File: src/rtl/uart_cmd_parser.sv
// Command frame assembler: SYNC, opcode, operand A, operand B, XOR checksum -> ALU command.
// Optional error counter output enabled by defining UART_CMD_ERRCNT_EN.
module uart_cmd_parser #(
    parameter int          DATA_W       = 8,
    parameter logic [7:0]  SYNC_BYTE    = 8'hA5,
    parameter int          TIMEOUT_CLKS = 50000
) (
    input  logic              clk,
    input  logic              rst_n,
    input  logic [7:0]        rx_data,
    input  logic              rx_valid,
    input  logic              cmd_ready,
    output logic              cmd_valid,
    output logic [3:0]        alu_sel,
    output logic [DATA_W-1:0] op_a,
    output logic [DATA_W-1:0] op_b,
    output logic              err_chksum,
    output logic              err_frame,
    output logic              err_timeout,
    output logic              err_overrun
`ifdef UART_CMD_ERRCNT_EN
    ,
    output logic [7:0]        err_count
`endif
);

    localparam int NB = DATA_W / 8;
    localparam int TW = $clog2(TIMEOUT_CLKS + 1);

    typedef enum logic [2:0] {
        IDLE,
        OPCODE,
        OPA,
        OPB,
        CHECK,
        HOLD
    } state_t;

    state_t            state_q, state_d;
    logic [1:0]        cnt_q, cnt_d;
    logic [7:0]        chk_q, chk_d;
    logic [TW-1:0]     tmo_q, tmo_d;
    logic [3:0]        sel_stg_q, sel_stg_d;
    logic [DATA_W-1:0] a_stg_q, a_stg_d;
    logic [DATA_W-1:0] b_stg_q, b_stg_d;
    logic              cmd_valid_q, cmd_valid_d;
    logic [3:0]        alu_sel_q, alu_sel_d;
    logic [DATA_W-1:0] op_a_q, op_a_d;
    logic [DATA_W-1:0] op_b_q, op_b_d;
    logic              err_chksum_q, err_chksum_d;
    logic              err_frame_q, err_frame_d;
    logic              err_timeout_q, err_timeout_d;
    logic              err_overrun_q, err_overrun_d;
    logic              in_frame;
    logic              is_sync;
    logic [DATA_W-1:0] rx_shift_in;

    assign in_frame    = (state_q == OPCODE) || (state_q == OPA) ||
                         (state_q == OPB)    || (state_q == CHECK);
    assign is_sync     = rx_valid && (rx_data == SYNC_BYTE);
    // New byte enters at the top so that after NB bytes the first one sits in the LSB.
    assign rx_shift_in = DATA_W'(rx_data) << (DATA_W - 8);

    always_comb begin
        // NOTE: every signal gets a default before the case so no path leaves it unassigned (no latches).
        state_d       = state_q;
        cnt_d         = cnt_q;
        chk_d         = chk_q;
        tmo_d         = '0;
        sel_stg_d     = sel_stg_q;
        a_stg_d       = a_stg_q;
        b_stg_d       = b_stg_q;
        cmd_valid_d   = cmd_valid_q;
        alu_sel_d     = alu_sel_q;
        op_a_d        = op_a_q;
        op_b_d        = op_b_q;
        err_chksum_d  = 1'b0;
        err_frame_d   = 1'b0;
        err_timeout_d = 1'b0;
        err_overrun_d = 1'b0;

        // A byte on the terminal cycle wins over the timeout.
        if (in_frame && !rx_valid) begin
            if (tmo_q == TW'(TIMEOUT_CLKS - 1)) begin
                err_timeout_d = 1'b1;
                state_d       = IDLE;
            end else begin
                tmo_d = tmo_q + 1'b1;
            end
        end

        case (state_q)
            IDLE: begin
                if (is_sync) begin
                    state_d = OPCODE;
                    chk_d   = '0;
                end
            end
            OPCODE: begin
                if (rx_valid) begin
                    if (rx_data[7:4] != 4'h0) begin
                        err_frame_d = 1'b1;
                        state_d     = IDLE;
                    end else begin
                        sel_stg_d = rx_data[3:0];
                        chk_d     = chk_q ^ rx_data;
                        cnt_d     = '0;
                        state_d   = OPA;
                    end
                end
            end
            OPA: begin
                if (rx_valid) begin
                    a_stg_d = (a_stg_q >> 8) | rx_shift_in;
                    chk_d   = chk_q ^ rx_data;
                    if (cnt_q == 2'(NB - 1)) begin
                        cnt_d   = '0;
                        state_d = OPB;
                    end else begin
                        cnt_d = cnt_q + 1'b1;
                    end
                end
            end
            OPB: begin
                if (rx_valid) begin
                    b_stg_d = (b_stg_q >> 8) | rx_shift_in;
                    chk_d   = chk_q ^ rx_data;
                    if (cnt_q == 2'(NB - 1)) begin
                        cnt_d   = '0;
                        state_d = CHECK;
                    end else begin
                        cnt_d = cnt_q + 1'b1;
                    end
                end
            end
            CHECK: begin
                if (rx_valid) begin
                    if (rx_data == chk_q) begin
                        op_a_d      = a_stg_q;
                        op_b_d      = b_stg_q;
                        alu_sel_d   = sel_stg_q;
                        cmd_valid_d = 1'b1;
                        state_d     = HOLD;
                    end else begin
                        err_chksum_d = 1'b1;
                        state_d      = IDLE;
                    end
                end
            end
            HOLD: begin
                if (cmd_ready) begin
                    cmd_valid_d = 1'b0;
                    if (is_sync) begin
                        state_d = OPCODE;
                        chk_d   = '0;
                    end else begin
                        state_d = IDLE;
                    end
                end else if (rx_valid) begin
                    err_overrun_d = 1'b1;
                end
            end
            default: state_d = IDLE;
        endcase
    end

    // NOTE: staging registers are reset along with the outputs; they are few flops, not a memory.
    always_ff @(posedge clk or negedge rst_n) begin
        if (!rst_n) begin
            state_q       <= IDLE;
            cnt_q         <= '0;
            chk_q         <= '0;
            tmo_q         <= '0;
            sel_stg_q     <= '0;
            a_stg_q       <= '0;
            b_stg_q       <= '0;
            cmd_valid_q   <= 1'b0;
            alu_sel_q     <= '0;
            op_a_q        <= '0;
            op_b_q        <= '0;
            err_chksum_q  <= 1'b0;
            err_frame_q   <= 1'b0;
            err_timeout_q <= 1'b0;
            err_overrun_q <= 1'b0;
        end else begin
            state_q       <= state_d;
            cnt_q         <= cnt_d;
            chk_q         <= chk_d;
            tmo_q         <= tmo_d;
            sel_stg_q     <= sel_stg_d;
            a_stg_q       <= a_stg_d;
            b_stg_q       <= b_stg_d;
            cmd_valid_q   <= cmd_valid_d;
            alu_sel_q     <= alu_sel_d;
            op_a_q        <= op_a_d;
            op_b_q        <= op_b_d;
            err_chksum_q  <= err_chksum_d;
            err_frame_q   <= err_frame_d;
            err_timeout_q <= err_timeout_d;
            err_overrun_q <= err_overrun_d;
        end
    end

    assign cmd_valid   = cmd_valid_q;
    assign alu_sel     = alu_sel_q;
    assign op_a        = op_a_q;
    assign op_b        = op_b_q;
    assign err_chksum  = err_chksum_q;
    assign err_frame   = err_frame_q;
    assign err_timeout = err_timeout_q;
    assign err_overrun = err_overrun_q;

`ifdef UART_CMD_ERRCNT_EN
    logic [7:0] err_count_q, err_count_d;
    logic       err_any;

    assign err_any = err_chksum_d | err_frame_d | err_timeout_d | err_overrun_d;

    always_comb begin
        err_count_d = err_count_q;
        if (err_any && (err_count_q != 8'hFF)) begin
            err_count_d = err_count_q + 1'b1;
        end
    end

    always_ff @(posedge clk or negedge rst_n) begin
        if (!rst_n) begin
            err_count_q <= '0;
        end else begin
            err_count_q <= err_count_d;
        end
    end

    assign err_count = err_count_q;
`endif

endmodule

File: config.mk
export PLATFORM = asap7
export DESIGN_NAME = uart_cmd_parser
export DESIGN_NICKNAME = d
export VERILOG_FILES = /design/src/rtl/uart_cmd_parser.sv
export SDC_FILE = /design/constraint.sdc
export NUM_CORES = 1
export LEC_CHECK = 0
export BUFFER_PORTS_ARGS = -buffer_cell BUFx2_ASAP7_75t_R
export CORE_ASPECT_RATIO = 0.8
export CORE_MARGIN = 2
export CORE_UTILIZATION = 45
export CORNER = WC
export CTS_CLUSTER_DIAMETER = 40
export DETAILED_ROUTE_END_ITERATION = 10
export PLACE_DENSITY_LB_ADDON = 0.3
export SLEW_MARGIN = 20
export SYNTH_ARGS = -nofsm -noshare
export SYNTH_HDL_FRONTEND = slang
export SYNTH_SLANG_ARGS = --single-unit
File: constraint.sdc
# times in ps, capacitances in fF
create_clock -name clk -period 580 [get_ports clk]
set_input_delay 87 -clock clk [delete_from_list [all_inputs] [get_ports clk]]
set_output_delay 87 -clock clk [all_outputs]
set_load 0.5 [all_outputs]
File: asap7_excerpts/config.mk
# Excerpt of asap7/config.mk
# The design's config.mk overrides what is set with ?=.
export DONT_USE_CELLS          = *x1p*_ASAP7* *xp*_ASAP7*
export DONT_USE_CELLS          += SDF* ICG*
export IO_PLACER_H             ?= M4
export IO_PLACER_V             ?= M5
export MIN_ROUTING_LAYER       ?= M2
export MIN_CLK_ROUTING_LAYER   ?= M4
export MAX_ROUTING_LAYER       ?= M7
File: asap7_excerpts/tech.lef
# Excerpt of asap7/lef/asap7_tech_1x_201209.lef
LAYER M1
  TYPE ROUTING ;
  DIRECTION VERTICAL ;
  PITCH 0.036 ;
  WIDTH 0.018 ;
END M1
LAYER M2
  TYPE ROUTING ;
  DIRECTION HORIZONTAL ;
  WIDTH 0.018 ;
  PITCH 0.045 0.036 ;
END M2
LAYER M3
  TYPE ROUTING ;
  DIRECTION VERTICAL ;
  PITCH 0.036 ;
  WIDTH 0.018 ;
END M3
LAYER M4
  TYPE ROUTING ;
  DIRECTION HORIZONTAL ;
  PITCH 0.048 ;
  WIDTH 0.024 ;
END M4
LAYER M5
  TYPE ROUTING ;
  DIRECTION VERTICAL ;
  PITCH 0.048 ;
  WIDTH 0.024 ;
END M5
LAYER M6
  TYPE ROUTING ;
  DIRECTION HORIZONTAL ;
  PITCH 0.064 ;
  WIDTH 0.032 ;
END M6
LAYER M7
  TYPE ROUTING ;
  DIRECTION VERTICAL ;
  PITCH 0.064 ;
  WIDTH 0.032 ;
  TYPE ROUTING ;
  DIRECTION VERTICAL ;
END M7
# Excerpt of asap7/lef/asap7sc7p5t_28_R_1x_220121a.lef
SITE asap7sc7p5t
  CLASS CORE ;
  SIZE 0.054 BY 0.270 ;
END asap7sc7p5t
File: asap7_excerpts/setRC.tcl
# Excerpt of asap7/setRC.tcl
# kohm/um and fF/um, for estimates until the routed wires are extracted.
set_layer_rc -layer M2 -resistance 4.62311E-02 -capacitance 1.84542E-01
set_layer_rc -layer M3 -resistance 3.63251E-02 -capacitance 1.53955E-01
set_layer_rc -layer M4 -resistance 2.03083E-02 -capacitance 1.89434E-01
set_layer_rc -layer M5 -resistance 1.93005E-02 -capacitance 1.71593E-01
set_layer_rc -layer M6 -resistance 1.18619E-02 -capacitance 1.76146E-01
set_layer_rc -layer M7 -resistance 1.25311E-02 -capacitance 1.47030E-01
set_wire_rc -signal -resistance 3.23151E-02 -capacitance 1.73323E-01
set_wire_rc -clock -resistance 5.13971E-02 -capacitance 1.44549E-01
File: asap7_excerpts/cells.lib
/* Parts of the Liberty data used for synthesis and timing (excerpt, values as in the source). It
   holds, for a selection of cell families, the type with the most instances after synthesis of the
   first run. Some cells of the worst setup path after layout of the first run are included. Some of
   that path's arcs have their delay table, with only the index points near the path's slews and
   loads. Of an arc's conditions, only those that set its delay on the path are kept. The other
   tables are samples, cut to their first index points. Units and nominal conditions, the same in
   each file, are given once. Other cells, attributes and tables are omitted. */
/* asap7/lib/NLDM/asap7sc7p5t_INVBUF_RVT_SS_nldm_220122.lib.gz */
library (asap7sc7p5t_INVBUF_RVT_SS_nldm_211120) {
  delay_model : table_lookup;
  capacitive_load_unit (1,ff);
  leakage_power_unit : "1pW";
  time_unit : "1ps";
  voltage_unit : "1V";
  nom_temperature : 100;
  nom_voltage : 0.63;
  operating_conditions (PVT_0P63V_100C) {
    process : 1;
    temperature : 100;
    voltage : 0.63;
  }
  cell (INVx1_ASAP7_75t_R) {
    area : 0.04374;
    leakage_power () {
      value : 707.158;
    }
    pin (Y) {
      direction : output;
      function : "!A";
    }
    pin (A) {
      direction : input;
      capacitance : 0.578766;
      rise_capacitance : 0.578766;
      fall_capacitance : 0.578112;
    }
  }
}
/* asap7/lib/NLDM/asap7sc7p5t_OA_RVT_SS_nldm_211120.lib.gz */
library (asap7sc7p5t_OA_RVT_SS_nldm_211120) {
  lu_table_template (delay_template_7x7_x1) {
    variable_1 : input_net_transition;
    variable_2 : total_output_net_capacitance;
  }
  cell (OA211x2_ASAP7_75t_R) {
    area : 0.11664;
    pin (Y) {
      direction : output;
      function : "(A1 * B * C) + (A2 * B * C)";
      timing () {
        related_pin : "B";
        timing_sense : positive_unate;
        timing_type : combinational;
        when : "(A1 * A2 * C)";
        cell_fall (delay_template_7x7_x1) {
          index_1 ("20, 40, 80");
          index_2 ("1.44, 2.88");
          values ( \
            "57.5715, 63.7942", \
            "64.5959, 70.8144", \
            "79.7972, 85.8514" \
          );
        }
      }
    }
    pin (A1) {
      direction : input;
      capacitance : 0.452518;
      rise_capacitance : 0.450054;
      fall_capacitance : 0.452518;
    }
    pin (A2) {
      direction : input;
      capacitance : 0.481403;
      rise_capacitance : 0.481403;
      fall_capacitance : 0.480953;
    }
    pin (B) {
      direction : input;
      capacitance : 0.364942;
      rise_capacitance : 0.364942;
      fall_capacitance : 0.359935;
    }
    pin (C) {
      direction : input;
      capacitance : 0.375156;
      rise_capacitance : 0.375156;
      fall_capacitance : 0.368269;
    }
  }
}
/* asap7/lib/NLDM/asap7sc7p5t_SEQ_RVT_SS_nldm_220123.lib */
library (asap7sc7p5t_SEQ_RVT_SS_nldm_220123) {
  lu_table_template (delay_template_7x7) {
    variable_1 : input_net_transition;
    variable_2 : total_output_net_capacitance;
  }
  power_lut_template (passive_power_template_7x1) {
    variable_1 : input_transition_time;
  }
  cell (DFFASRHQNx1_ASAP7_75t_R) {
    area : 0.37908;
    leakage_power () {
      value : 4004.39;
    }
    pin (QN) {
      direction : output;
      function : "IQN";
      timing () {
        related_pin : "CLK";
        timing_sense : non_unate;
        timing_type : rising_edge;
        cell_fall (delay_template_7x7) {
          index_1 ("20, 40, 80");
          index_2 ("2.88, 5.76");
          values ( \
            "109.433, 129.978", \
            "116.347, 136.878", \
            "127.4, 147.952" \
          );
        }
      }
    }
    pin (CLK) {
      direction : input;
      capacitance : 0.433982;
      rise_capacitance : 0.433982;
      fall_capacitance : 0.433396;
      internal_power () {
        when : "(!D * !RESETN * !SETN * !QN)";
        rise_power (passive_power_template_7x1) {
          index_1 ("5, 10");
          values ( \
            "0.212268, 0.210696" \
          );
        }
      }
    }
    pin (D) {
      direction : input;
      capacitance : 0.527811;
      rise_capacitance : 0.527811;
      fall_capacitance : 0.521693;
    }
    pin (RESETN) {
      direction : input;
      capacitance : 0.704025;
      rise_capacitance : 0.704025;
      fall_capacitance : 0.701066;
    }
    pin (SETN) {
      direction : input;
      capacitance : 1.02641;
      rise_capacitance : 1.02641;
      fall_capacitance : 1.0259;
    }
    ff (IQN,IQNN) {
      clear : "!SETN";
      clocked_on : "CLK";
      next_state : "!D";
      preset : "!RESETN";
    }
  }
}
/* asap7/lib/NLDM/asap7sc7p5t_SIMPLE_RVT_SS_nldm_211120.lib.gz */
library (asap7sc7p5t_SIMPLE_RVT_SS_nldm_211120) {
  lu_table_template (delay_template_7x7_x1) {
    variable_1 : input_net_transition;
    variable_2 : total_output_net_capacitance;
  }
  cell (AND3x1_ASAP7_75t_R) {
    area : 0.08748;
    leakage_power () {
      value : 1507.8;
    }
    pin (Y) {
      direction : output;
      function : "(A * B * C)";
    }
    pin (A) {
      direction : input;
      capacitance : 0.548668;
      rise_capacitance : 0.547046;
      fall_capacitance : 0.548668;
    }
    pin (B) {
      direction : input;
      capacitance : 0.511133;
      rise_capacitance : 0.511133;
      fall_capacitance : 0.501984;
    }
    pin (C) {
      direction : input;
      capacitance : 0.510343;
      rise_capacitance : 0.510343;
      fall_capacitance : 0.499426;
    }
  }
  cell (NAND2x1_ASAP7_75t_R) {
    area : 0.08748;
    leakage_power () {
      value : 1019.9;
    }
    pin (Y) {
      direction : output;
      function : "(!A) + (!B)";
    }
    pin (A) {
      direction : input;
      capacitance : 0.924899;
      rise_capacitance : 0.924899;
      fall_capacitance : 0.89242;
    }
    pin (B) {
      direction : input;
      capacitance : 0.924444;
      rise_capacitance : 0.924352;
      fall_capacitance : 0.924444;
    }
  }
  cell (OR4x1_ASAP7_75t_R) {
    area : 0.10206;
    pin (Y) {
      direction : output;
      function : "(A) + (B) + (C) + (D)";
      timing () {
        related_pin : "D";
        timing_sense : positive_unate;
        timing_type : combinational;
        cell_fall (delay_template_7x7_x1) {
          index_1 ("20, 40, 80");
          index_2 ("0.72, 1.44, 2.88");
          values ( \
            "59.705, 66.0229, 76.118", \
            "62.8918, 69.2171, 79.3043", \
            "68.3739, 74.7798, 84.9038" \
          );
        }
      }
    }
    pin (A) {
      direction : input;
      capacitance : 0.553988;
      rise_capacitance : 0.553988;
      fall_capacitance : 0.55117;
    }
    pin (B) {
      direction : input;
      capacitance : 0.50988;
      rise_capacitance : 0.503481;
      fall_capacitance : 0.50988;
    }
    pin (C) {
      direction : input;
      capacitance : 0.505853;
      rise_capacitance : 0.497947;
      fall_capacitance : 0.505853;
    }
    pin (D) {
      direction : input;
      capacitance : 0.524946;
      rise_capacitance : 0.515291;
      fall_capacitance : 0.524946;
    }
  }
  cell (OR5x1_ASAP7_75t_R) {
    area : 0.11664;
    pin (Y) {
      direction : output;
      function : "(A) + (B) + (C) + (D) + (E)";
      timing () {
        related_pin : "E";
        timing_sense : positive_unate;
        timing_type : combinational;
        cell_fall (delay_template_7x7_x1) {
          index_1 ("20, 40, 80");
          index_2 ("1.44, 2.88, 5.76");
          values ( \
            "80.7947, 91.9709, 110.042", \
            "83.8743, 95.0801, 113.129", \
            "89.0235, 100.183, 118.266" \
          );
        }
      }
    }
    pin (A) {
      direction : input;
      capacitance : 0.483058;
      rise_capacitance : 0.483058;
      fall_capacitance : 0.480976;
    }
    pin (B) {
      direction : input;
      capacitance : 0.434739;
      rise_capacitance : 0.428503;
      fall_capacitance : 0.434739;
    }
    pin (C) {
      direction : input;
      capacitance : 0.433194;
      rise_capacitance : 0.425076;
      fall_capacitance : 0.433194;
    }
    pin (D) {
      direction : input;
      capacitance : 0.434474;
      rise_capacitance : 0.424912;
      fall_capacitance : 0.434474;
    }
    pin (E) {
      direction : input;
      capacitance : 0.47167;
      rise_capacitance : 0.461119;
      fall_capacitance : 0.47167;
    }
  }
}
# == Use of the excerpt's cells after synthesis of the first run ==
# synth_cells_by_type
cell,n,area_um2
DFFASRHQNx1,74,28.052
INVx1,49,2.143
NAND2x1,38,3.324
AND3x1,29,2.537
OR5x1,7,0.816
OR4x1,7,0.714
OA211x2,3,0.350
types not in the excerpt (18),151,15.192
all cells,358,53.130

# == Worst setup path after layout of the first run, arc by arc ==
# Extracted parasitics: loads include the wires, and delays are computed at the effective capacitance, not at the whole load.
# layout_path_start
kind,register to register
launch_clk_at_ps,91.4
# layout_arcs
cell,arc,edge_in_out,wire_delay_in_ps,input_transition_ps,fanout,load_fF,cell_delay_ps
DFFASRHQNx1,CLK->QN,rise->fall,0.0,35.6,6,4.24,124.3
OR4x1,D->Y,fall->fall,0.4,75.6,3,2.34,80.4
OR5x1,E->Y,fall->fall,0.2,40.3,2,1.58,84.9
OR5x1,E->Y,fall->fall,0.3,36.2,5,3.05,95.4
OA211x2,B->Y,fall->fall,0.3,51.7,1,0.83,66.4
OR4x1,D->Y,fall->fall,0.1,21.0,1,0.76,60.2
# layout_capture
arrival_ps,604.4
required_time_ps,668.9
slack_ps,64.5

==> qor.yml, run 1 <==
final_layout:
  area_delta_synth_final_pct: 17.3
  drive_above_1_share: 0.242
  nets: 480
  seqCellArea_um2: 28.1
  fillers: 616
  multiInputGateArea_um2: 21.6
  diodes: 0
logic_synthesis:
  syn_area_um2: 53.1
  synthTopCellsByCount: "DFFASRHQNx1, INVx1, NAND2x1, AND3x1"
  synth_compound_area_frac: 0.131
  synthDominantCellAreaShare: 0.528
  synth-xor-area-share: 0.0392
  synth_comb_area_leader: "simple AND/OR/NAND/NOR gates"
  ys_warn_count: 1
  synthAdderAreaFrac: 0
  synth-simple-area-share: 0.235
  synth_cell_types: 25
  avgSynthCellArea_um2: 0.148
  synthTopCellsByArea: "DFFASRHQNx1, NAND2x1, OA21x2"
  seq_area_frac_synth: 0.528
  postSynth.asyncResetShare: 1.00
  postSynthCellCount: 358
  yosys.area.top_type: "DFFASRHQNx1"
  synth-seq-cells: 74
  synth_ff_type: "DFFASRHQNx1"
  synth_most_common_cell: "DFFASRHQNx1"
setup_path:
  endpoint_kind: "flip-flop"
  cp_slowest_cell: "DFFASRHQNx1"
  criticalPathCategory: "flip-flop to flip-flop"
  cp-start-kind: "flip-flop"
  worstPathArrival_ps: 604
  cpPeakStageDelay_ps: 124
  path_buf_inv: 0
  critical-path-top-delay-family: "simple AND/OR/NAND/NOR gates"
  cp_max_fo: 6
  required_ps: 669
  crit_chain: "OR4x1 > OR5x1 > OR5x1 > OA211x2 > OR4x1"
timing:
  fin_crit_sh: 0.889
  tns_ps: 0
  drv_slew: 0
  skew_ps: 6.82
  rsz0062_at_grt: "no"
  hold_viol_final: 0
  fmax_mhz: 1940
  tightestPinTransition_ps: 221
  setup_violations: 0
  period_needed_ps: 516
  relSlewSlack: 0.309
cts:
  htree_levels: 3
  numCtsBuffers: 9
  clock_path_buffers: 2
  clk_pin_slew_ps: 37
  cts_resized: 0
  cts_tree: "built"
  cts_sinks: 74
  cts-root-buf: "BUFx4"
  postCtsHoldBufs: 0
  cts_setup_buffers: 0
  clk_latency_ps: 93
routing:
  wl_m4_um: 86
  drt-pass1-iter-count: 4
  antenna_left: 0
  m2_length_um: 396
  drc: 0
  drt-vias-per-instance: 6.55
  wl_per_cell_um: 1.77
  via_count: 3548
  routed_wl_um: 962
  drtIter0Drc: 105
  m3_length_um: 454
floorplan:
  io_pins: 37
  die_x_um: 16.1
  dieArea_um2: 222
  start_util: 0.465
  die_height_um: 13.7
  num_rows: 35
  coreArea_um2: 114
placed_design:
  io_buffers: 36
  dp_hpwl_um: 678
  gp_congestion: 0.533
worst_hold_path:
  hp-class: "primary input to asynchronous set/reset pin"
global_route:
  busiest_layer: "M2"
  use_m2: 0.129
  grt_start_max_net_pins: 52
  grt_pass1_vias: 3138
  grt_use_m3: 0.100
  use_m4: 0.0199
  gr-usage-all-layers: 0.0538
  grt-ovfl-total: 0
  grt_pass1_wl_mm: 1.57
power_and_ir_drop:
  leakagePower_nw: 626
  p_per_area_nw_per_um2: 3260
  totalPowerFinal_mw: 0.203
  peakVddDrop_mv: 1.16
run_status:
  outcome: "finished, final reports clean"
job:
  drv_cap: 0
## cells by family (layout without fill, tap and decap cells)
group	after synthesis	after routing
AND/OR/NAND/NOR	137	137
flip-flops	74	74
buffers and inverters	67	108
AO/OA/AOI/OAI	66	66
XOR/XNOR	13	13
other	1	74
## metal layers
layer	up-vias	share of wire
M5	0	0.025
M3	197	0.47
M7	-	0
M4	28	0.089
M1	1332	-
M6	0	0
M2	1991	0.41
## state kept, by name, indices dropped and copies added (netlist names), 4 cells and up
| register | count |
|---|---|
| tmo_q | 16 |
| a_stg_q | 8 |
| b_stg_q | 8 |
| chk_q | 8 |
| op_a | 8 |
| op_b | 8 |
| alu_sel | 4 |
| sel_stg_q | 4 |
## cells in the final DEF, fill, tap and decap left out, drive strengths merged
cell,count
DFFASRHQN,74
TIEHI,74
INV,54
BUF,54
NAND2,38
AND3,29
OA21,27
NOR2,27
AO21,22
XOR2,10
AND2,9
AND4,8
AO221,8
OR4,7
OR5,7
OR3,7
XNOR2,3
OA211,3
OR2,3
OAI21,3
AND5,1
NAND3,1
AOI211,1
OAI22,1
AOI21,1
## stage by stage
| stage | cell area [um2] | instances | hold slack [ps] | worst slack, ps | utilization |
|---|---|---|---|---|---|
| floorplan | 56.3 | 431 | 58.8 | 68.6 | - |
| global placement | 60.1 | 524 | 87.2 | 81.7 | 0.526 |
| detailed placement | 60.1 | 524 | 86.1 | 68.1 | 0.526 |
| CTS | 61.7 | 539 | 33.5 | 66.2 | 0.540 |
| global route | 62.3 | 542 | 4.96 | 51.7 | 0.545 |
| finish | 62.3 | 542 | 12.0 | 64.5 | 0.545 |
## worst paths after layout
path                                       start                      to  slack (ps)  depth (start not counted)
setup / recovery              tmo_q[0]$_DFF_PN0_    state_q[0]$_DFF_PN0_          64                          5
hold / removal                             rst_n     tmo_q[11]$_DFF_PN0_          12                          2
setup reg to reg              tmo_q[0]$_DFF_PN0_    state_q[0]$_DFF_PN0_          64                          5
hold reg to reg            cmd_valid$_DFFE_PN0P_   cmd_valid$_DFFE_PN0P_          85                          1
max in group asynchronous                  rst_n  b_stg_q[3]$_DFFE_PN0P_         404                          4
min in group clk                      rx_data[5]  a_stg_q[5]$_DFFE_PN0P_          39                          2
## where the power goes
| part | leakage [nW] | internal [mW] | switching (mW) | total, mW |
|---|---|---|---|---|
| registers | 160 | 0.0895 | 0.00819 | 0.0978 |
| logic | 439 | 0.0153 | 0.0141 | 0.0298 |
| clock network | 26.9 | 0.0314 | 0.0437 | 0.0752 |
| total | 626 | 0.136 | 0.0661 | 0.203 |
## area by class of cell
cell class              count  share of cell area
repair buffers             44              0.0587
multi-input cells         216               0.346
flip-flops and latches     74               0.450
clock inverters             5             0.00749
clock buffers              10              0.0180
well taps                  70              0.0328
tie cells                  74              0.0520
inverters                  49              0.0344
Note: power is estimated with default switching activity, not from simulation.
==> run 2, diff against run 1 <==
CORE_UTILIZATION = 30   (was 45)
==> run 2 against run 1 <==
Net effect: non-clock buffer count down 3; final area increased by 0.30%; clock power increased by 12%; largest cell class unchanged.
==> qor.yml, run 2 (synthesis results as in run 1) <==
final_layout:
  multiInputGateArea_um2: 21.6
  layout_common_cells: "DFFASRHQNx1, TIEHIx1, INVx1"
  drive_above_1_share: 0.238
  regMostFlops: "tmo_q"
  area_delta_synth_final_pct: 17.6
  seqCellArea_um2: 28.1
  nets: 477
  fillers: 850
  diodes: 0
  largest_reg_flops: 16
setup_path:
  cp_max_fo: 6
  cp-startpoint: "tmo_q[0]$_DFF_PN0_"
  r2r-end: "tmo_q[14]$_DFF_PN0_"
  rr_worst_depth: 6
  reg2reg_setup_slack_ps: 61
  worstPathArrival_ps: 584
  cp-start-kind: "flip-flop"
  criticalPathCategory: "flip-flop to flip-flop"
  endpoint_kind: "flip-flop"
  required_ps: 644
  setup.worst_path.end: "tmo_q[14]$_DFF_PN0_"
  critical_path.reg2reg.startpoint: "tmo_q[0]$_DFF_PN0_"
power_and_ir_drop:
  switching_share: 0.310
  p_per_area_nw_per_um2: 3370
  leakagePower_nw: 620
  comb_power_share: 0.137
  seqPwrFrac: 0.464
  intPower_mw: 0.145
  totalPowerFinal_mw: 0.211
  peakVddDrop_mv: 1.07
  p_sw_mw: 0.0653
  pwr-share-clk: 0.399
cts:
  numCtsBuffers: 9
  cts_setup_buffers: 0
  postCtsHoldBufs: 0
  cts_resized: 0
  cts_tree: "built"
  cts_sinks: 74
  clock_path_buffers: 2
  htree_levels: 3
  clk_pin_slew_ps: 38
  cts-root-buf: "BUFx4"
  clk_latency_ps: 94
floorplan:
  start_util: 0.309
  coreArea_um2: 172
  die_x_um: 18.9
  dieArea_um2: 300
  die_height_um: 15.9
  io_pins: 37
  num_rows: 43
timing:
  tns_ps: 0
  drv_slew: 0
  hold_viol_final: 0
  fin_crit_sh: 0.895
  tightestPinTransition_ps: 220
  fmax_mhz: 1930
  relSlewSlack: 0.313
  setup_violations: 0
  fin_ws_ps: 60.6
  rsz0062_at_grt: "no"
  period_needed_ps: 519
  skew_ps: 6.11
global_route:
  grt_pass1_wl_mm: 1.63
  grt_start_max_net_pins: 44
  grt_pass1_vias: 3196
  grt-ovfl-total: 0
  gr-usage-all-layers: 0.0420
routing:
  drtIter0Drc: 84
  drt-vias-per-instance: 6.35
  drc: 0
  m3_length_um: 464
  wl_m4_um: 67
  m2_length_um: 449
  wl_per_cell_um: 1.81
  drt-pass1-iter-count: 4
  antenna_left: 0
  routed_wl_mm: 1.01
  via_count: 3530
placed_design:
  gp_congestion: 0.529
  io_buffers: 36
  dp_hpwl_um: 728
  dp_slack_ps: 63.5
worst_hold_path:
  hp-class: "primary input to asynchronous set/reset pin"
job:
  drv_cap: 0
run_status:
  outcome: "finished, final reports clean"
## run 2: changes by cell type in the layout (fill, tap and decap cells not counted)
cell     change
BUFx10       +1
INVx4        -1
BUFx8        +1
BUFx12f      -1
BUFx2        -1
BUFx12       -1
## run 2: through the flow
| stage | utilization | std cells | hold WS, ps | cell area, um2 |
|---|---|---|---|---|
| after floorplan | - | 431 | 58.8 | 56.3 |
| after global placement | 0.353 | 540 | 85.3 | 60.6 |
| after detailed placement | 0.353 | 540 | 86.3 | 60.6 |
| after CTS | 0.364 | 556 | 22.0 | 62.5 |
| after global routing | 0.364 | 556 | 19.4 | 62.5 |
| final | 0.364 | 556 | 20.5 | 62.5 |
## run 2: power by group through the flow
stage          registers [mW]  clock network, mW  logic [mW]
3_5_place_dp            0.100                  0      0.0288
2_1_floorplan          0.0993                  0      0.0229
6_report               0.0978             0.0841      0.0288
4_1_cts                0.0978             0.0862      0.0289
5_1_grt                0.0985             0.0897      0.0306
3_3_place_gp            0.100                  0      0.0285
## run 2: critical path: stages, from the launching register on
cell         delay (ps)
DFFASRHQNx1         124
OR5x1               107
OR5x1                90
BUFx2                44
OR4x1                67
NAND2x1              20
AND3x1               39
## run 2: worst min-delay path by stage
| stage | from | end | cells past startpoint |
|---|---|---|---|
| after floorplan | rst_n | a_stg_q[0]$_DFFE_PN0P_ | 0 |
| after detailed placement | cmd_valid$_DFFE_PN0P_ | cmd_valid$_DFFE_PN0P_ | 1 |
| after CTS | rst_n | op_a[0]$_DFFE_PN0P_ | 1 |
| final | rst_n | op_a[0]$_DFFE_PN0P_ | 1 |
| after global routing | rst_n | op_a[4]$_DFFE_PN0P_ | 1 |
| after global placement | cmd_valid$_DFFE_PN0P_ | cmd_valid$_DFFE_PN0P_ | 1 |
## run 2: routing by layer
layer / GRT usage / share of wire / vias to the layer above
M7: 0 / 0 / -
M6: 0 / 0 / 0
M5: 0.0119 / 0.026 / 0
M4: 0.0177 / 0.066 / 27
M3: 0.0772 / 0.46 / 150
M2: 0.0986 / 0.45 / 2026
M1: - / - / 1327
## run 2: cell type report
type	count	area share
inverter	49	0.0343
tap	86	0.0401
tie	74	0.0518
clock inverter	4	0.00607
clock buffer	12	0.0240
sequential	74	0.449
multi-input combinational	216	0.345
timing repair buffer	41	0.0495
